## src/rtl/loader_pkg.sv

```systemverilog
// Shared definitions for the serial-to-block-RAM frame loader:
// default geometry, frame start marker and FSM state encoding.
package loader_pkg;

    localparam int         DEF_RAM_WIDTH     = 16;
    localparam int         DEF_RAM_ADDR_BITS = 14;
    localparam logic [7:0] DEF_SYNC_BYTE     = 8'hA5;

    typedef enum logic [3:0] {
        IDLE    = 4'd0,
        ADDR_HI = 4'd1,
        ADDR_LO = 4'd2,
        CNT_HI  = 4'd3,
        CNT_LO  = 4'd4,
        DATA_HI = 4'd5,
        DATA_LO = 4'd6,
        WRITE   = 4'd7,
        CHECK   = 4'd8
    } state_e;

    // All multi-byte fields on the wire are big-endian.
    function automatic logic [15:0] be16(input logic [7:0] hi, input logic [7:0] lo);
        return {hi, lo};
    endfunction

endpackage

```

## src/rtl/ram_loader.sv

```systemverilog
// Frame loader: parses SYNC / address / count / data words / checksum from a
// byte stream and writes the data words into a block RAM while the CPU is held.
module ram_loader
    import loader_pkg::*;
#(
    parameter int         RAM_WIDTH     = DEF_RAM_WIDTH,
    parameter int         RAM_ADDR_BITS = DEF_RAM_ADDR_BITS,
    parameter logic [7:0] SYNC_BYTE     = DEF_SYNC_BYTE
) (
    input  logic                     clk,
    input  logic                     rst_n,
    input  logic [7:0]               rx_data,
    input  logic                     rx_valid,
    output logic                     rx_ready,
    output logic                     ram_en,
    output logic                     ram_wr_en,
    output logic [RAM_ADDR_BITS-1:0] ram_addr,
    output logic [RAM_WIDTH-1:0]     ram_data,
    output logic                     cpu_hold,
    output logic                     load_done,
    output logic                     load_err
);

    state_e                   state_q, state_d;
    logic [7:0]               hi_q, hi_d;
    logic [RAM_ADDR_BITS-1:0] addr_q, addr_d;
    logic [15:0]              cnt_q, cnt_d;
    logic [7:0]               csum_q, csum_d;
    logic [RAM_WIDTH-1:0]     word_q, word_d;
    logic                     cpu_hold_q, cpu_hold_d;
    logic                     done_q, done_d;
    logic                     err_q, err_d;
    logic                     accept;

    assign rx_ready = (state_q != WRITE);
    assign accept   = rx_valid && rx_ready;

    // NOTE: every variable gets a default before the case so no path leaves it unassigned (no latches).
    always_comb begin
        state_d    = state_q;
        hi_d       = hi_q;
        addr_d     = addr_q;
        cnt_d      = cnt_q;
        csum_d     = csum_q;
        word_d     = word_q;
        cpu_hold_d = cpu_hold_q;
        done_d     = 1'b0;
        err_d      = 1'b0;

        case (state_q)
            IDLE: begin
                if (accept && rx_data == SYNC_BYTE) begin
                    state_d    = ADDR_HI;
                    cpu_hold_d = 1'b1;
                    csum_d     = 8'h00;
                end
            end
            ADDR_HI: begin
                if (accept) begin
                    hi_d    = rx_data;
                    state_d = ADDR_LO;
                end
            end
            ADDR_LO: begin
                if (accept) begin
                    // Address bits above RAM_ADDR_BITS are dropped by the cast.
                    addr_d  = RAM_ADDR_BITS'(be16(hi_q, rx_data));
                    state_d = CNT_HI;
                end
            end
            CNT_HI: begin
                if (accept) begin
                    hi_d    = rx_data;
                    state_d = CNT_LO;
                end
            end
            CNT_LO: begin
                if (accept) begin
                    cnt_d   = be16(hi_q, rx_data);
                    state_d = (be16(hi_q, rx_data) == 16'h0000) ? CHECK : DATA_HI;
                end
            end
            DATA_HI: begin
                if (accept) begin
                    hi_d    = rx_data;
                    csum_d  = csum_q ^ rx_data;
                    state_d = DATA_LO;
                end
            end
            DATA_LO: begin
                if (accept) begin
                    word_d  = RAM_WIDTH'(be16(hi_q, rx_data));
                    csum_d  = csum_q ^ rx_data;
                    state_d = WRITE;
                end
            end
            WRITE: begin
                addr_d  = addr_q + RAM_ADDR_BITS'(1);
                cnt_d   = cnt_q - 16'd1;
                state_d = (cnt_q == 16'd1) ? CHECK : DATA_HI;
            end
            CHECK: begin
                if (accept) begin
                    done_d     = (rx_data == csum_q);
                    err_d      = (rx_data != csum_q);
                    cpu_hold_d = 1'b0;
                    state_d    = IDLE;
                end
            end
            default: begin
                state_d    = IDLE;
                cpu_hold_d = 1'b0;
            end
        endcase
    end

    // NOTE: state registers use non-blocking assignments and all clear on async reset.
    always_ff @(posedge clk or negedge rst_n) begin
        if (!rst_n) begin
            state_q    <= IDLE;
            hi_q       <= '0;
            addr_q     <= '0;
            cnt_q      <= '0;
            csum_q     <= '0;
            word_q     <= '0;
            cpu_hold_q <= 1'b0;
            done_q     <= 1'b0;
            err_q      <= 1'b0;
        end else begin
            state_q    <= state_d;
            hi_q       <= hi_d;
            addr_q     <= addr_d;
            cnt_q      <= cnt_d;
            csum_q     <= csum_d;
            word_q     <= word_d;
            cpu_hold_q <= cpu_hold_d;
            done_q     <= done_d;
            err_q      <= err_d;
        end
    end

    assign ram_en    = (state_q == WRITE);
    assign ram_wr_en = (state_q == WRITE);
    assign ram_addr  = addr_q;
    assign ram_data  = word_q;
    assign cpu_hold  = cpu_hold_q;
    assign load_done = done_q;
    assign load_err  = err_q;

endmodule

```

## config.mk

```make
export PLATFORM = asap7
export DESIGN_NAME = ram_loader
export DESIGN_NICKNAME = d
export VERILOG_FILES = /design/src/rtl/loader_pkg.sv /design/src/rtl/ram_loader.sv
export SDC_FILE = /design/constraint.sdc
export NUM_CORES = 1
export LEC_CHECK = 0
export ABC_CLOCK_PERIOD_IN_PS = 1000
export CAP_MARGIN = 25
export CORE_MARGIN = 0.5
export CORE_UTILIZATION = 65
export CORNER = WC
export DETAILED_ROUTE_END_ITERATION = 7
export DONT_BUFFER_PORTS = 1
export GPL_ROUTABILITY_DRIVEN = 0
export GPL_TIMING_DRIVEN = 0
export MAX_ROUTING_LAYER = M5
export PLACE_DENSITY = 0.84
export SLEW_MARGIN = 20
export SYNTH_ARGS = -nofsm -noshare
export SYNTH_HDL_FRONTEND = slang
export SYNTH_SLANG_ARGS = --single-unit
```

## constraint.sdc

```tcl
# times in ps, capacitances in fF
create_clock -name clk -period 1000 [get_ports clk]
set_input_delay 50 -clock clk [delete_from_list [all_inputs] [get_ports clk]]
set_output_delay 50 -clock clk [all_outputs]
set_load 0.5 [all_outputs]
```

; Word-level counts from Yosys, hierarchy flattened
; Cells that the tools add are included.
; Widths: inputs -> output; s select.
[totals]
reg_bits = 69
in_bits = 11
out_inout_bits = 36
wordCells = 77
[classes]
addsub = 2
eq_ne = 22
n_mux = 25
n_bitwise = 2
n_reduce_logical = 17
[ops]
columns = operator, count
row1 = $mux 4, 10
row2 = $pmux 4 s9, 1
row3 = $pmux 16 s2, 1
row4 = $pmux 14 s2, 1
row5 = $eq 16x1->1 const B, 1
row6 = $eq 4x3->1 const B, 4
row7 = $logic_not 16->1, 1
row8 = $mux 16, 1
row9 = $mux 8, 2
row10 = $ne 2x2->1 const B, 8
row11 = $pmux 8 s2, 1
row12 = $sub 16x1->16 const B, 1
row13 = $add 14x1->14 const B, 1
row14 = $mux 14, 1
row15 = $eq 4x2->1 const B, 2
row16 = $eq 8x8->1, 1
row17 = $eq 8x8->1 const B, 1
row18 = $ne 8x8->1, 1
row19 = $reduce_and 2->1, 4
row20 = $reduce_and 8->1, 1
row21 = $xor 8x8->8, 1
row22 = $reduce_or 7->1, 1
row23 = $mux 1, 6
row24 = $reduce_and 3->1, 2
row25 = 11 further kinds, 14

; Logic depth before layout (Yosys ltp)
; Gate-level depths: netlist of run 1.
[depth]
ltp_word = 5
depth_mapped = 7
depth_no_buf = 6

; Worst setup path before layout of run 1
; Ideal clock, no wire load.
[synth_path]
path_kind = reg-to-reg
startpoint = register addr_q[0] (netlist: ram_addr[0])
endpoint = register addr_q[13] (netlist: ram_addr[13])
arrival_ps = 444.8
required_ps = 986.2
setup_slack_ps = 541.4
stages_incl_launch_ff = 6
path_buffers = 0
path_cell_list = DFFASRHQNx1 > OR4x2 > OR4x2 > OR4x1 > XNOR2x1 > AO222x2
[synth_between]
elab_chain_len = 2
[synth_lines]
columns = item, line_no
row1 = start: declaration, ram_loader.sv:26  ; logic [RAM_ADDR_BITS-1:0] addr_q, addr_d;
row2 = start signal: assignment, ram_loader.sv:132  ; addr_q <= addr_d;
row3 = $add 14x1->14, ram_loader.sv:98  ; addr_d = addr_q + RAM_ADDR_BITS'(1);
row4 = $pmux 14 s2, ram_loader.sv:50  ; case (state_q)
; No other way between the ends.
; A chain may end at the register's enable or synchronous reset.

; Worst setup path in the final report of run 1
[layout_path]
startpoint = register state_q[2]
endpoint = output port ram_wr_en
[layout_between]
elab_chain_len = 1
[layout_lines]
columns = item, line_no
row1 = start: declaration, ram_loader.sv:24  ; state_e state_q, state_d;
row2 = start signal: assignment, ram_loader.sv:130  ; state_q <= state_d;
row3 = $eq 4x3->1, --
row4 = end: declaration, ram_loader.sv:16  ; output logic ram_wr_en,
; No other way between the ends.

==> results of run 1 <==
-- cell families after synthesis --
group,after synthesis,share of synthesized area (%)
AND/OR/NAND/NOR,134,21.4
AO/OA/AOI/OAI,120,22.9
buffers and inverters,103,9.12
flip-flops,69,44.6
XOR/XNOR,7,1.94
other,1,0.0746
-- report_power, final --
group | switching [mW] | total, mW | leakage (nW) | internal, mW
Clock | 0.0250 | 0.0413 | 25.5 | 0.0162
Combinational | 0.0725 | 0.149 | 405 | 0.0764
Sequential | 0.0291 | 0.132 | 161 | 0.103
-- final cells by class --
| type | count | area [sq um] | area share [%] |
|---|---|---|---|
| sequential | 69 | 26.2 | 39.1 |
| multi-input combinational | 261 | 27.1 | 40.6 |
| buffer | 28 | 2.04 | 3.05 |
| tie | 69 | 3.02 | 4.52 |
| clock inverter | 5 | 0.496 | 0.742 |
| inverter | 75 | 3.31 | 4.95 |
| clock buffer | 11 | 1.06 | 1.59 |
| tap | 70 | 2.04 | 3.05 |
| timing repair buffer | 19 | 1.59 | 2.38 |
-- synthesized netlist by cell type, drive strengths merged (11+ instances only) --
master     count
AND3          17
AND2          12
NAND2         18
NOR2          33
OA21          19
BUF           28
AND4          11
OR3           14
DFFASRHQN     69
INV           75
AO21          51
AO32          12
-- state kept, by name, summed over array words and instances, names as in the netlist --
register and cells:
cpu_hold 1, ram_data 16, state_q 4, cnt_q 16, load_err 1, csum_q 8, load_done 1, hi_q 8
ram_addr 14
-- final timing paths --
| path | startpoint | end | slack (ps) | cells after the start |
|---|---|---|---|---|
| max reg2reg | state_q[2] | cnt_q[14] | 507 | 7 |
| min reg2reg | ram_addr[8] | ram_addr[8] | 89 | 1 |
| min | rx_data[2] | cpu_hold | 8 | 3 |
| max | state_q[2] | ram_wr_en | 445 | 5 |
| min in group asynchronous | rst_n | cnt_q[8] | 8 | 3 |
| max in group asynchronous | rst_n | cnt_q[3] | 932 | 3 |
-- critical path, cell delays in order, from the launching register on --
cell         delay [ps]
DFFASRHQNx1          95
BUFx2                53
OR4x1                93
INVx2                52
BUFx2                68
BUFx2                41
-- through the flow --
stage	setup slack (ps)	instances	hold WS, ps	utilization (%)
2_1_floorplan	541	502	21.8	-
3_3_place_gp	524	572	23.3	71.3
3_5_place_dp	524	572	23.2	71.3
4_1_cts	449	606	1.89	74.7
5_1_grt	427	607	1.01	74.8
6_report	445	607	7.77	74.8
-- cells in the final DEF, fill, tap and decap left out, types with 6 or more instances in the layout --
| master | Yosys | routed |
|---|---|---|
| OA21x2 | 19 | 19 |
| TIEHIx1 | 1 | 69 |
| AO21x1 | 51 | 51 |
| DFFASRHQNx1 | 69 | 69 |
| AND3x1 | 17 | 17 |
| AND5x1 | 6 | 6 |
| OR2x2 | 6 | 6 |
| OR4x1 | 7 | 7 |
| AND2x2 | 12 | 12 |
| AND4x1 | 11 | 11 |
| NOR2x1 | 33 | 33 |
| AO221x1 | 9 | 9 |
| BUFx2 | 28 | 54 |
| OR3x1 | 14 | 14 |
| INVx1 | 73 | 73 |
| AO22x1 | 6 | 6 |
| AO32x1 | 12 | 12 |
| NAND2x1 | 18 | 18 |
-- metal layers --
layer  vias to the layer above  GRT usage, %  wire, microns
M1                        1619             -              -
M2                        2404          34.6            414
M3                         358          28.7            626
M4                          46          3.09            150
M5                           0          2.71             29
M6                           0             -              0
M7                           -             -              0
-- what timing repair did --
item                                    CTS  global route
hold endpoints to repair                 96             1
hold buffers                             18             1
endpoints found under the setup margin    0             0
==> flow_summary.yaml, run 1 <==
run_status:
  status: "complete, no violations"
global_route:
  grt_pass1_vias: 4021
  gr-total-overflow: 0
  track_usage_pct: 18.3
  grt_max_degree: 70
  grt_pass1_wl_mm: 1.96
synth:
  synth_cells: 434
  synth_area_leader_cell: "DFFASRHQNx1"
  synth-seq-cells: 69
  synth_top_cells_by_area: "DFFASRHQNx1 45%, AO21x1 7.6%, INVx1 5.4%, NOR2x1 4.9%, BUFx2 3.5%"
  synthArstFlopShare_pct: 100
  ys.flop_type: "DFFASRHQNx1"
  synthDistinctLibCells: 35
  syn_area_sq_um: 58.7
  synthDominantCellAreaShare_pct: 44.6
  syn_avg_cell_area_sq_um: 0.135
  ys.warnings.count: 1
  yosysSeqAreaShare_pct: 44.6
final_layout:
  nFillCells: 460
  n_antenna_cell: 0
  nets: 543
  stdcell_area_sq_um: 66.8
  drive_above_1_share_pct: 23.5
  syn_to_final_growth_pct: 13.9
pwr:
  powerDensity_mw_per_mm2: 4820
  p_total_mw: 0.322
  peakVddDrop_mv: 1.57
  p_leak_nw: 591
flow_run:
  maxCapViolations: 0
setup_path:
  cp-start-kind: "flop"
  crit_fanout: 11
  worstSetupEndpointType: "primary output"
  path_class: "reg -> out"
  required_ps: 950
  worstPathArrival_ps: 505
timing:
  setup-tns-final_ps: 0
  max_freq_mhz: 1800
  hold_viol_final: 0
  worst_pin_slew_ps: 141
  clock_skew_ps: 11.9
  finalCritPeriodShare_pct: 55.5
  slew-limit-headroom_pct: 55.9
  slew_violations: 0
  fin_crit_ps: 555
  finalSetupViolCount: 0
  rsz0062_at_grt: "no"
cts:
  clkSinkCount: 69
  clk_pin_slew_ps: 60
  numCtsBuffers: 9
  cts.htree.levels: 3
  clock_latency_ps: 101
  cts_root_buffer: "BUFx2"
  cts_buffer_depth: 2
  postCtsSetupBuffers: 0
  cts_tree: "done"
placement:
  dp_hpwl_microns: 815
  numPortBuffers: 0
  placed_area_sq_um: 63.7
die:
  num_rows: 35
  core_area_sq_um: 89.3
  die_h_microns: 10.5
  dieArea_sq_um: 110
  die_width_microns: 10.5
  initial_utilization_pct: 65.7
  io_pins: 47
drt:
  ant_nets: 0
  first_iter_violations: 144
  firstDrtPassIters: 4
  drc: 0
  wl_mm: 1.22
  wl_per_cell_microns: 2.01
  via_per_inst: 7.29
  num_vias: 4427
min_path:
  holdCritPathClass: "in -> reg"
Power figures use the tool's default switching activity.
==> run 2, diff against run 1 <==
ABC_CLOCK_PERIOD_IN_PS = 520   (was 1000)
CORE_UTILIZATION = 63   (was 65)
PLACE_DENSITY = 0.81   (was 0.84)
clock period = 520 ps   (was 1000 ps; I/O delays follow)
==> flow_summary.yaml, run 2 (synthesized netlist as in run 1, its figures left out) <==
run_status:
  status: "complete, no violations"
placement:
  placed_area_sq_um: 63.7
  place_inst: 572
  dp_hpwl_microns: 813
  numPortBuffers: 0
  place_ws_ps: 44.9
timing:
  clock_skew_ps: 9.47
  setup_slack_ps: 17.8
  slew_violations: 0
  fin_crit_ps: 502
  finalCritPeriodShare_pct: 96.6
  slew-limit-headroom_pct: 57.2
  max_freq_mhz: 1990
  worst_pin_slew_ps: 137
  finalSetupViolCount: 0
  rsz0062_at_grt: "no"
  setup-tns-final_ps: 0
  hold_viol_final: 0
pwr:
  p_leak_nw: 598
  p_sw_share_pct: 39.3
  clkPwrFrac_pct: 11.7
  powerDensity_mw_per_mm2: 9100
  peakVddDrop_mv: 3.26
  p_total_mw: 0.613
  seqPwrFrac_pct: 41.3
  switchingPower_mw: 0.241
  p_comb_share_pct: 46.9
  p_int_mw: 0.372
die:
  core_area_sq_um: 90.3
  num_rows: 35
  dieArea_sq_um: 113
  die_h_microns: 10.6
  initial_utilization_pct: 64.9
  die_width_microns: 10.6
  io_pins: 47
global_route:
  gr-total-overflow: 0
  grt_max_degree: 70
  grt_pass1_wl_mm: 1.92
  track_usage_pct: 17.7
  grt_pass1_vias: 3962
setup_path:
  startpoint: "state_q[2]"
  crit_fanout: 11
  required_ps: 494
  worstSetupEndpointType: "primary output"
  cp-start-kind: "flop"
  worstPathArrival_ps: 476
  path_class: "reg -> out"
  timing.rr.start: "ram_addr[0]"
min_path:
  holdCritPathClass: "in -> async"
final_layout:
  layout_commonest_cell: "INVx1"
  instances_no_fill: 617
  syn_to_final_growth_pct: 14.9
  stdcell_area_sq_um: 67.4
  n_antenna_cell: 0
  layout_common_cells: "73 x INVx1, 69 x DFFASRHQNx1, 69 x TIEHIx1"
  drive_above_1_share_pct: 24.9
  nets: 553
  nFillCells: 489
drt:
  wl_per_cell_microns: 1.98
  dr_wl_m3_microns: 617
  wl_m2_microns: 420
  highest_layer: "M5"
  via_per_inst: 7.22
  firstDrtPassIters: 4
  wl_m4_microns: 151
  drc: 0
  ant_nets: 0
  wl_mm: 1.22
  first_iter_violations: 162
  num_vias: 4453
cts:
  numCtsBuffers: 9
  clk_pin_slew_ps: 58
  cts_root_buffer: "BUFx2"
  clock_latency_ps: 97
  cts_tree: "done"
  cts_buffer_depth: 2
  cts.htree.levels: 3
  clkSinkCount: 69
flow_run:
  maxCapViolations: 0
-- run 2: changes by cell type in the layout (fill, tap and decap cells not counted), sizes merged --
cell  change
BUF      +11
INV       -1
-- run 2: through the flow --
step           hold WS, ps  utilization, %
3_5_place_dp        -0.966            70.5
5_1_grt               6.69            74.6
2_1_floorplan        -2.25               -
4_1_cts             0.0953            74.3
6_report              10.0            74.6
3_3_place_gp         -1.00            70.5
-- run 2: final timing paths --
check / cells after the start / to / slack (ps)
max: 5 / ram_wr_en / 18
min: 4 / csum_q[0] / 10
max reg2reg: 5 / ram_addr[13] / 28
min reg2reg: 1 / ram_addr[8] / 89
max in group asynchronous: 4 / ram_data[10] / 453
min in group clk: 4 / cpu_hold / 14
-- run 2: worst max-delay path: stages, from the launching register on --
cell         delay (ps)
DFFASRHQNx1          94
BUFx2                53
OR4x1                95
INVx3                43
BUFx3                55
BUFx2                37
-- run 2: power by group through the flow --
stage	Sequential, mW	Clock (mW)	Combinational, mW
detailed placement	0.256	0	0.275
global route	0.257	0.0769	0.302
CTS	0.252	0.0728	0.285
finish	0.253	0.0721	0.288
global placement	0.255	0	0.271
floorplan	0.246	0	0.248
-- run 2: final cells by class --
type / count / area (sq um) / area share (%)
Inverter: 75 / 3.32 / 4.93
Tap cell: 70 / 2.04 / 3.03
Clock inverter: 4 / 0.379 / 0.562
Clock buffer: 12 / 1.01 / 1.49
Timing Repair Buffer: 29 / 2.32 / 3.44
Sequential cell: 69 / 26.2 / 38.8
Multi-Input combinational cell: 261 / 27.1 / 40.2
Buffer: 28 / 2.06 / 3.05
Tie cell: 69 / 3.02 / 4.48
-- run 2: what timing repair did --
action                                  in CTS  in global routing
endpoints found under the setup margin       1                  1
pin swaps                                    0                  0
setup buffers                                0                  0
hold buffers                                25                  4
endpoints found under the hold margin      103                  7
-- run 2: layer usage --
metal | global-route usage, % | vias up
M1 | - | 1638
M2 | 33.5 | 2436
M3 | 27.4 | 336
M4 | 2.96 | 43
M5 | 2.96 | 0
M6 | - | 0
M7 | - | -
==> run 3, diff against run 2 <==
CORE_MARGIN = 1.5   (was 0.5)
CORE_UTILIZATION = 55   (was 63)
PLACE_DENSITY = 0.73   (was 0.81)
==> flow_summary.yaml, run 3 (synthesized netlist as in run 1, its figures left out) <==
run_status:
  status: "complete, no violations"
setup_path:
  r2r_end: "ram_addr[13]"
  worstPathArrival_ps: 467
  path_cells: "BUFx2 > OR4x2 > INVx3 > BUFx4f > BUFx2"
  r2r_slack_ps: 34
  startpoint: "state_q[2]"
  slowest_stage: "DFFASRHQNx1"
  reg2regPathDepth: 5
  required_ps: 494
  cpPeakStageDelay_ps: 97
  cp_common_cell: "BUFx2"
  crit_fanout: 11
  cp-start-kind: "flop"
  path_class: "reg -> out"
  worstSetupEndpointType: "primary output"
  timing.rr.start: "ram_addr[0]"
die:
  die_h_microns: 13.3
  die_width_microns: 13.3
  initial_utilization_pct: 56.9
  io_pins: 47
  num_rows: 37
  dieArea_sq_um: 178
  core_area_sq_um: 103
drt:
  num_vias: 4563
  firstDrtPassIters: 4
  wl_per_cell_microns: 2.14
  first_iter_violations: 196
  drc: 0
  wl_mm: 1.33
  via_per_inst: 7.35
  ant_nets: 0
cts:
  cts_tree: "done"
  cts_root_buffer: "BUFx2"
  cts.htree.levels: 3
  numCtsBuffers: 9
  clock_latency_ps: 100
  clkSinkCount: 69
  clk_pin_slew_ps: 53
  cts_buffer_depth: 2
global_route:
  grt_max_degree: 70
  gr-total-overflow: 0
  grt_pass1_vias: 4072
  track_usage_pct: 11.9
  grt_pass1_wl_mm: 2.08
final_layout:
  n_antenna_cell: 0
  stdcell_area_sq_um: 67.6
  layout_common_cells: "73 x INVx1, 69 x DFFASRHQNx1, 69 x TIEHIx1"
  instances_no_fill: 621
  multi_input_area_sq_um: 27.1
  regArea_sq_um: 26.2
  drive_above_1_share_pct: 25.0
  fin_util_pct: 65.6
  syn_to_final_growth_pct: 15.3
  nFillCells: 582
  layout_commonest_cell: "INVx1"
  nets: 553
placement:
  place_inst: 576
  placed_area_sq_um: 63.8
  numPortBuffers: 0
  dp_hpwl_microns: 885
timing:
  slew-limit-headroom_pct: 54.3
  clock_skew_ps: 9.92
  finalCritPeriodShare_pct: 94.9
  max_freq_mhz: 2030
  setup-tns-final_ps: 0
  rsz0062_at_grt: "no"
  fin_crit_ps: 493
  hold_slack_ps: 12.2
  hold_viol_final: 0
  slew_violations: 0
  finalSetupViolCount: 0
  worst_pin_slew_ps: 146
min_path:
  hold_path_startpoint: "rx_data[3]"
  whs_endpoint: "cpu_hold"
  holdCritPathClass: "in -> reg"
  min_path_cells: 4
pwr:
  clkPwrFrac_pct: 12.1
  seqPwrFrac_pct: 40.9
  p_leak_nw: 601
  p_sw_share_pct: 39.3
  p_comb_share_pct: 47.0
  powerDensity_mw_per_mm2: 9140
  p_int_mw: 0.374
  peakVddDrop_mv: 3.40
  switchingPower_mw: 0.243
flow_run:
  maxCapViolations: 0
-- run 3: worst max-delay path, delay by kind of cell, from the launching register on --
kind                   cells  cell delay [ps]
buffers and inverters      4              175
DFF                        1               97
and+or+nand+nor            1               95
-- run 3: worst max-delay path by stage --
stage,end,cells past startpoint
global route,ram_wr_en,5
finish,ram_wr_en,5
global placement,ram_addr[13],5
CTS,ram_wr_en,5
floorplan,ram_addr[13],5
detailed placement,ram_addr[13],5
-- run 3: power by group through the flow --
stage | clock, mW | combinational, mW | sequential (mW)
floorplan | 0 | 0.248 | 0.246
global placement | 0 | 0.274 | 0.255
detailed placement | 0 | 0.278 | 0.256
CTS | 0.0756 | 0.288 | 0.252
global route | 0.0805 | 0.306 | 0.257
finish | 0.0749 | 0.290 | 0.253
-- run 3: layer usage --
metal	GRT usage, %	vias up	wire length (microns)
M4	3.31	36	165
M1	-	1638	-
M3	18.8	374	665
M2	20.6	2515	464
M7	-	-	0
M6	-	0	0
M5	1.89	0	34
-- run 3: final cells by class --
cell class	count	share of cell area, %
Buffer	28	3.08
Clock buffer	12	1.60
Clock inverter	4	0.560
Inverter	75	4.91
Multi-Input combinational cell	261	40.1
Sequential cell	69	38.7
Tap cell	74	3.19
Tie cell	69	4.46
Timing Repair Buffer	29	3.43
-- run 3: what timing repair did --
item	in CTS	in global routing
hold endpoints to repair	110	5
setup buffers	0	0
endpoints found under the setup margin	1	1
pin swaps	0	0
hold buffers	26	3
-- run 3: per-stage QoR --
stage          setup WS (ps)  power [mW]
2_1_floorplan           61.4       0.493
3_3_place_gp            45.0       0.529
3_5_place_dp            42.8       0.534
4_1_cts                 3.74       0.616
5_1_grt                 2.31       0.644
6_report                26.7       0.618
